### config.mk
export PLATFORM = asap7
export DESIGN_NAME = instr_sequencer
export DESIGN_NICKNAME = d
export VERILOG_FILES = /design/src/rtl/instr_sequencer.sv
export SDC_FILE = /design/constraint.sdc
export NUM_CORES = 1
export LEC_CHECK = 0
export ABC_AREA = 0
export BUFFER_PORTS_ARGS = -buffer_cell BUFx4_ASAP7_75t_R
export CAP_MARGIN = 20
export CORE_MARGIN = 2.5
export CORE_UTILIZATION = 60
export CORNER = BC
export CTS_CLUSTER_DIAMETER = 50
export DETAILED_ROUTE_END_ITERATION = 8
export GPL_ROUTABILITY_DRIVEN = 1
export PLACE_DENSITY_LB_ADDON = 0.08
export SYNTH_ARGS = -nofsm -noshare
export SYNTH_HDL_FRONTEND = slang
export SYNTH_SLANG_ARGS = --single-unit
### constraint.sdc
# times in ps, capacitances in fF
create_clock -name clock -period 301 [get_ports clock]
set_clock_uncertainty 5 [all_clocks]
set_input_delay 15.05 -clock clock [delete_from_list [all_inputs] [get_ports clock]]
set_output_delay 15.05 -clock clock [all_outputs]
set_load 2 [all_outputs]
### src/rtl/instr_sequencer.sv
// Instruction-issuing front end for the 16-bit multi-cycle processor: holds a
// small {ir, din} program and drives it through the run/done handshake.
module instr_sequencer #(
  parameter int PROG_DEPTH = 16,
  parameter int ADDR_W     = 4,
  parameter int TIMEOUT    = 16
) (
  input  logic              clock,
  input  logic              reset,
  input  logic              prog_we,
  input  logic [ADDR_W-1:0] prog_addr,
  input  logic [24:0]       prog_data,
  input  logic              start,
  input  logic              done,
  output logic [8:0]        ir,
  output logic [15:0]       din,
  output logic              run,
  output logic [ADDR_W-1:0] pc,
  output logic [7:0]        instr_count,
  output logic              busy,
  output logic              halted,
  output logic              error
);

  localparam int WD_W = $clog2(TIMEOUT + 1);

  typedef enum logic [2:0] {
    S_IDLE,
    S_FETCH,
    S_ISSUE,
    S_WAIT,
    S_HALT,
    S_ERROR
  } state_t;

  state_t           state, state_next;
  logic [24:0]      mem [PROG_DEPTH];
  logic [24:0]      fetch_word;
  logic [WD_W-1:0]  watchdog;
  logic             fetch_halt;
  logic             last_pc;
  logic             wd_expired;
  logic             addr_ok;

  always_comb begin
    fetch_word = mem[pc];
    fetch_halt = (fetch_word[24:22] == 3'b111);
    last_pc    = (pc == ADDR_W'(PROG_DEPTH - 1));
    wd_expired = (watchdog == WD_W'(TIMEOUT - 1));
    addr_ok    = ({1'b0, prog_addr} < (ADDR_W + 1)'(PROG_DEPTH));
  end

  // Status outputs are pure state decodes, so reset clears run asynchronously.
  always_comb begin
    run    = (state == S_ISSUE);
    busy   = (state == S_FETCH) || (state == S_ISSUE) || (state == S_WAIT);
    halted = (state == S_HALT);
    error  = (state == S_ERROR);
  end

  always_comb begin
    state_next = state;
    case (state)
      S_IDLE, S_HALT, S_ERROR: if (start) state_next = S_FETCH;
      S_FETCH: state_next = fetch_halt ? S_HALT : S_ISSUE;
      S_ISSUE: state_next = S_WAIT;
      S_WAIT: begin
        if (done)            state_next = last_pc ? S_HALT : S_FETCH;
        else if (wd_expired) state_next = S_ERROR;
      end
      default: state_next = S_IDLE;
    endcase
  end

  always_ff @(posedge clock or posedge reset) begin
    if (reset) begin
      state       <= S_IDLE;
      pc          <= '0;
      ir          <= '0;
      din         <= '0;
      instr_count <= '0;
      watchdog    <= '0;
    end else begin
      state <= state_next;
      case (state)
        S_IDLE, S_HALT, S_ERROR: begin
          if (start) begin
            pc          <= '0;
            instr_count <= '0;
          end
        end
        S_FETCH: begin
          // A halt word is never presented, so ir/din keep the last issued instruction.
          if (!fetch_halt) begin
            ir  <= fetch_word[24:16];
            din <= fetch_word[15:0];
          end
        end
        S_ISSUE: watchdog <= '0;
        S_WAIT: begin
          if (done) begin
            if (instr_count != 8'hFF) instr_count <= instr_count + 8'd1;
            if (!last_pc) pc <= pc + ADDR_W'(1);
          end else begin
            watchdog <= watchdog + WD_W'(1);
          end
        end
        default: ;
      endcase
    end
  end

  always_ff @(posedge clock) begin
    if (prog_we && !busy && addr_ok) mem[prog_addr] <= prog_data;
  end

endmodule

==> results by group, run 1 <==
Detailed routing
  • Via density: around 7.6
  • DR DRC count: 0
  • Wire per inst: between 2 and 2.5 um
  • 1st-iter DRT viols: between 500 and 600
  • Drt first pass iters: 4
  • Via count of the routed design: ~21,000
  • Routed WL: 6.48 mm
  • Post-DRT Antenna Nets: 0

Synth
  • Synth Instances: 2,410
  • Top FF cell, synth: DFFHQNx1
  • Number of distinct library cells after synthesis: 31
  • XOR/XNOR Fraction of Synth Area: 0%
  • Ys async rst share: 10.1%
  • Simple-gate share of the synthesized area: 24.4%
  • Synth warn: 1
  • Largest family of logic cells by synthesized area: simple AND/OR/NAND/NOR gates
  • Register area share after synthesis: 44.4%
  • #FFs+latches synth: 445
  • Synth Cell Area: approximately 300 um^2
  • Syn avg cell area: 0.125 um^2
  • Compound-Gate Fraction of Synth Area: 22.5%
  • Adder-Cell Fraction of Synth Area: 0%

Power
  • Power share of the clock group: about an eighth
  • Reg power frac: 42.9%
  • Power share of the combinational group: between 40% and 50%
  • Psw: 3.95 mW
  • Power after layout: approximately 12 mW
  • Pwr Density: 37,000 nW/um^2
  • Switching part of the total: 32.6%
  • Maximum VDD drop: between 10 and 15 mV
  • Internal Power: 8.17 mW
  • Leakage Power: 199 nW

Floorplanning
  • Core area: ~500 um^2
  • Die H: 27.4 um
  • Initial Utilization: between 60% and 70%
  • # rows: 82
  • Die area: 751 um^2
  • # IOs: 75
  • Horiz. Die Dim: ~27 um

Hold path
  • Hold Path Sink: mem[11][3]
  • Hold_sp: prog_data[3]
  • Worst Hold Depth: 4
  • Tightest Hold Check Type: in -> reg

Timing
  • Setup violators final: 0
  • Highest clock rate: between 3 and 4 GHz
  • Actual slew at the worst max-slew pin: 194 ps
  • Final hold violations: 0
  • Unrepaired setup endpoints after global routing: false
  • Setup TNS Final: 0 ps
  • Slew Limit Fails: 0
  • Final period utilization: between 90% and 100%
  • Fin Hold WS: 3.14 ps
  • Tmin final: 284 ps
  • Slew headroom: 39.4%

CTS
  • CTS H-tree lvls: 1
  • Clock transition at the registers of the reported paths: 14 ps
  • CTS Buf Count: 23
  • Root Buffer: BUFx8
  • Post-CTS Hold Buffers: roughly 120
  • TritonCTS clock tree: done
  • Clock Latency Late Sink: ~70 ps
  • CTS resizes: 0
  • Post-CTS Setup Bufs: 0
  • Clock Tree Buf Depth: 3
  • TritonCTS Sinks: 445

Final layout
  • Share of cells above drive strength 1: a little under a quarter
  • Antenna cells: 0
  • # nets final: 2,583
  • Fin area: 327 um^2
  • Layout area overhead: 8.63%
  • Layout Cells excl Fill: 2,729

Placed design
  • Port Buffers: 74
  • GP Congestion: 0.558
  • Dpl cells: 2,564
  • DP Area: 309 um^2
  • Final HPWL DP: 4.13 mm

Critical path
  • Crit path cell chain: BUFx6f -> BUFx6f -> OA211x2 -> OR3x1 -> AND3x1 -> OR3x1 -> OA22x2
  • R2R Path Start: pc[0]
  • Worst R2R Path Depth: 7
  • CP peak stage delay: 56 ps
  • Crit start category: flop
  • Critical path data arrival time: between 300 and 400 ps
  • Slowest cell on the critical path: DFFASRHQNx1
  • Critical Path Sink Type: flop
  • Worst-path maximum fanout: 52
  • WS Path Type: reg -> reg
  • Worst R2R End: din[9]
  • R2r setup slk: 17 ps
  • Worst endpoint required time: 361 ps

GRT
  • Largest net degree at the start of global routing: 88
  • Vias in the first global route: 18,000
  • GRT Residual Overflow: 0
  • GRT Total Usage: 10.0%
  • Global-route wire length before repair: 9.88 mm

Run
  • Total of max-cap violations: 0

Outcome
  • Status: complete, no violations
-- routing by layer --
layer  track usage [%]  up-vias  wire (um)
M3                19.2     1245       2930
M4                1.96       62        808
M1                   -     8154          -
M7                   0        -          0
M2                26.3    11400       2660
M5                1.06        2         74
M6                   0        0          6
-- registers in the layout, summed over array words and instances, names as in the netlist --
signal,count
din,16
mem,400
watchdog,5
state,3
instr_count,8
pc,4
ir,9
-- synth_stat cells (2+ instances only) --
cell | n | area, um^2
AND2x2 | 20 | 1.75
NAND2x1 | 212 | 18.5
BUFx6f | 6 | 0.875
DFFHQNx1 | 400 | 117
OA211x2 | 202 | 23.6
NOR2x1 | 405 | 35.4
AO32x1 | 4 | 0.467
INVx1 | 250 | 10.9
BUFx2 | 185 | 13.5
OAI21x1 | 10 | 1.17
AND3x1 | 56 | 4.90
OA22x2 | 24 | 3.50
BUFx3 | 9 | 0.787
AOI21x1 | 6 | 0.700
AO21x1 | 411 | 36.0
OA21x2 | 12 | 1.22
OR3x1 | 126 | 11.0
OR4x1 | 5 | 0.510
AND4x1 | 2 | 0.204
OA33x2 | 4 | 0.583
DFFASRHQNx1 | 45 | 17.1
OR2x2 | 7 | 0.612
-- cells by family after synthesis --
family          Yosys count
compound gates          676
buf+inv                 451
simple gates            837
other cells               1
flops                   445
-- worst max path at each step --
| stage | endpoint | cells past startpoint | start | slack (ps) |
|---|---|---|---|---|
| after floorplan | instr_count[3] | 8 | state[2] | 60 |
| final | din[9] | 7 | pc[0] | 17 |
| after CTS | mem[15][1] | 9 | state[0] | 21 |
| after detailed placement | din[7] | 9 | pc[0] | 26 |
| after global routing | mem[15][20] | 9 | state[0] | 11 |
| after global placement | din[7] | 9 | pc[0] | 27 |
-- layout make-up --
class                           count  area, um^2
Multi-Input combinational cell   1513         141
Fill cell                        2628         168
Tie cell                           45        1.97
Sequential cell                   445         134
Timing Repair Buffer              271        25.4
Clock buffer                       36        8.69
Tap cell                          164        4.78
Inverter                          250        10.9
Clock inverter                      5       0.394
-- power groups by stage --
stage / Combinational, mW / Sequential [mW] / Clock [mW]
4_1_cts: 5.32 / 5.20 / 1.58
6_report: 5.35 / 5.20 / 1.57
5_1_grt: 5.59 / 5.26 / 1.64
3_5_place_dp: 5.20 / 5.27 / 0
3_3_place_gp: 5.16 / 5.26 / 0
2_1_floorplan: 4.70 / 5.18 / 0
-- through the flow --
| step | utilization [%] | setup slack [ps] |
|---|---|---|
| floorplan | - | 60.4 |
| global placement | 62.4 | 27.3 |
| detailed placement | 62.4 | 25.9 |
| CTS | 66.1 | 20.6 |
| global route | 66.1 | 10.9 |
| finish | 66.1 | 16.8 |
-- worst max-delay path: cells and delay by family (launching register included) --
family,cells,cell delay (ps)
AOI/OAI and AO/OA,2,62
and+or+nand+nor,3,61
DFF,1,56
buffers and inverters,2,54
-- layout by cell type, fill, tap and decap left out --
cell,n
AO21x1,411
NOR2x1,405
DFFHQNx1,400
INVx1,250
NAND2x1,212
OA211x2,202
BUFx2,130
OR3x1,126
BUFx4,74
AND3x1,54
DFFASRHQNx1,45
TIEHIx1,45
BUFx3,36
BUFx6f,36
OA22x2,24
AND2x2,20
BUFx16f,20
OA21x2,12
OAI21x1,10
OR2x2,7
AOI21x1,6
OR4x1,5
AO32x1,4
OA33x2,4
BUFx8,4
INVx3,4
BUFx4f,3
AND3x2,2
AND4x1,2
BUFx24,2
AO221x1,1
AND4x2,1
OR5x1,1
NOR3x1,1
AOI22x1,1
OAI22x1,1
NAND3x1,1
BUFx5,1
INVx5,1
BUFx12,1
(Power assumes the default switching activity.)
==> run 2: changes to the inputs <==
--- a/config.mk
+++ b/config.mk
@@ -15,6 +15,7 @@
 export DETAILED_ROUTE_END_ITERATION = 8
 export GPL_ROUTABILITY_DRIVEN = 1
 export PLACE_DENSITY_LB_ADDON = 0.08
+export RECOVER_POWER = 50
 export SYNTH_ARGS = -nofsm -noshare
 export SYNTH_HDL_FRONTEND = slang
 export SYNTH_SLANG_ARGS = --single-unit
==> run 2 against run 1 <==
  * Die area unchanged
  * Power about the same
  * Global-route usage did not move
  * Non-clock buffer count unchanged
  * Wire length up 0.14%
  * Maximum frequency shrank 0.91%
  * Setup slack got worse by 2.6 ps
  * Critical path type unchanged
==> results by group, run 2 (same netlist as run 1, synthesis figures left out) <==
Outcome
  • Status: complete, no violations

CTS
  • Post-CTS Hold Buffers: roughly 120
  • CTS H-tree lvls: 1
  • CTS Buf Count: 23
  • Clock Latency Late Sink: 72 ps
  • TritonCTS Sinks: 445
  • TritonCTS clock tree: done
  • Root Buffer: BUFx8
  • Post-CTS Setup Bufs: 0
  • Clock transition at the registers of the reported paths: 15 ps
  • CTS resizes: 0
  • Clock Tree Buf Depth: 3

Timing
  • Final WS setup: around 14 ps
  • Highest clock rate: ~3.5 GHz
  • Slew Limit Fails: 0
  • Unrepaired setup endpoints after global routing: false
  • Setup violators final: 0
  • Final hold violations: 0
  • Slew headroom: 37.5%
  • Actual slew at the worst max-slew pin: 200 ps
  • Tmin final: between 200 and 300 ps
  • Final period utilization: 95.3%
  • Setup TNS Final: 0 ps

Critical path
  • WS Path Type: reg -> reg
  • Crit start category: flop
  • Critical Path Sink Type: flop
  • Worst R2R Path Depth: 7
  • Worst-path maximum fanout: between 50 and 60
  • Crit path to: din[9]
  • Worst setup startpoint: pc[0]
  • Worst endpoint required time: between 300 and 400 ps
  • R2R Path Start: pc[0]
  • R2r setup slk: 14 ps
  • Worst R2R End: din[9]
  • Critical path data arrival time: between 300 and 400 ps

Floorplanning
  • Horiz. Die Dim: about 27 um
  • # IOs: 75
  • Core area: between 400 and 500 um^2
  • Initial Utilization: 60.8%
  • Die area: 751 um^2
  • # rows: 82
  • Die H: 27.4 um

Final layout
  • Share of cells above drive strength 1: a little under a quarter
  • Most common library cell in the layout ignoring fill and taps: AO21x1
  • Most frequent cells in the layout: 411 x AO21x1, 405 x NOR2x1, 400 x DFFHQNx1
  • Antenna cells: 0
  • Layout area overhead: 8.29%
  • Most flop-heavy register: mem
  • Max reg flops: 400
  • # nets final: 2,583
  • Biggest regs: mem x400, din x16, ir x9

GRT
  • GRT Total Usage: 10.0%
  • Global-route wire length before repair: 9.88 mm
  • Vias in the first global route: 18,000
  • GRT Residual Overflow: 0
  • Largest net degree at the start of global routing: 88

Detailed routing
  • 1st-iter DRT viols: 509
  • Post-DRT Antenna Nets: 0
  • Routed WL: 6.49 mm
  • Via density: 7.62
  • Via count of the routed design: 20,800
  • DR DRC count: 0
  • Wire per inst: 2.38 um
  • Drt first pass iters: 6

Placed design
  • DP Worst Slack: 25.9 ps
  • Final HPWL DP: 4.13 mm
  • Port Buffers: 74
  • GP Congestion: 0.558

Power
  • Leakage Power: 197 nW
  • Internal Power: 8.16 mW
  • Switching part of the total: 32.6%
  • Maximum VDD drop: 12.7 mV
  • Reg power frac: 42.9%
  • Power share of the combinational group: 44.1%
  • Pwr Density: 37,200 nW/um^2
  • Psw: a little under 4 mW
  • Power share of the clock group: 13.0%

Hold path
  • Tightest Hold Check Type: in -> reg

Run
  • Total of max-cap violations: 0
==> run 2: changes by cell type in the layout (fill, tap and decap cells not counted) <==
cell    before  now
BUFx2      130  152
BUFx6f      36   24
BUFx3       36   26
AND3x1      54   55
AND3x2       2    1
==> run 2: cell type report <==
class	instances	area, um^2
clock buffer	36	8.69
clock inverter	5	0.394
fill	2653	169
inverter	250	10.9
multi-input combinational	1513	141
sequential	445	134
tap	164	4.78
tie	45	1.97
timing repair buffer	271	24.4
==> run 2: worst min-delay path by stage <==
stage / endpoint / cells past startpoint / start
3_5_place_dp: watchdog[3] / 1 / watchdog[3]
4_1_cts: mem[11][3] / 4 / prog_data[3]
6_report: mem[11][3] / 4 / prog_data[3]
3_3_place_gp: watchdog[3] / 1 / watchdog[3]
2_1_floorplan: pc[0] / 2 / done
5_1_grt: mem[11][3] / 4 / prog_data[3]
==> run 2: critical path, stage by stage (launching register included) <==
cell	delay, ps
DFFASRHQNx1	56
BUFx6f	28
BUFx6f	26
OA211x2	44
OR3x1	22
AND3x1	16
OR3x1	23
OA22x2	19
==> run 2: per-stage QoR <==
stage          hold WS, ps  util [%]  area (um^2)  power [mW]  std cells
2_1_floorplan         12.5         -          303        9.88       2454
3_3_place_gp          35.1      62.4          309        10.4       2564
3_5_place_dp          35.8      62.4          309        10.5       2564
4_1_cts              0.389      66.1          327        12.1       2729
5_1_grt              0.111      65.9          326        12.5       2729
6_report              1.60      65.9          326        12.1       2729
==> run 2: per-layer routing <==
layer / global-route usage (%) / vias to the layer above / wire length, um
M5: 1.06 / 0 / 76
M7: 0 / - / 0
M2: 26.3 / 11400 / 2650
M3: 19.2 / 1233 / 2940
M6: 0 / 0 / 0
M1: - / 8154 / -
M4: 1.96 / 62 / 815
==> run 2: power groups by stage <==
stage                     sequential (mW)  clock, mW  combinational [mW]
after CTS                            5.20       1.58                5.32
after detailed placement             5.27          0                5.20
after floorplan                      5.18          0                4.70
after global placement               5.26          0                5.16
after global routing                 5.26       1.64                5.59
final                                5.20       1.57                5.34
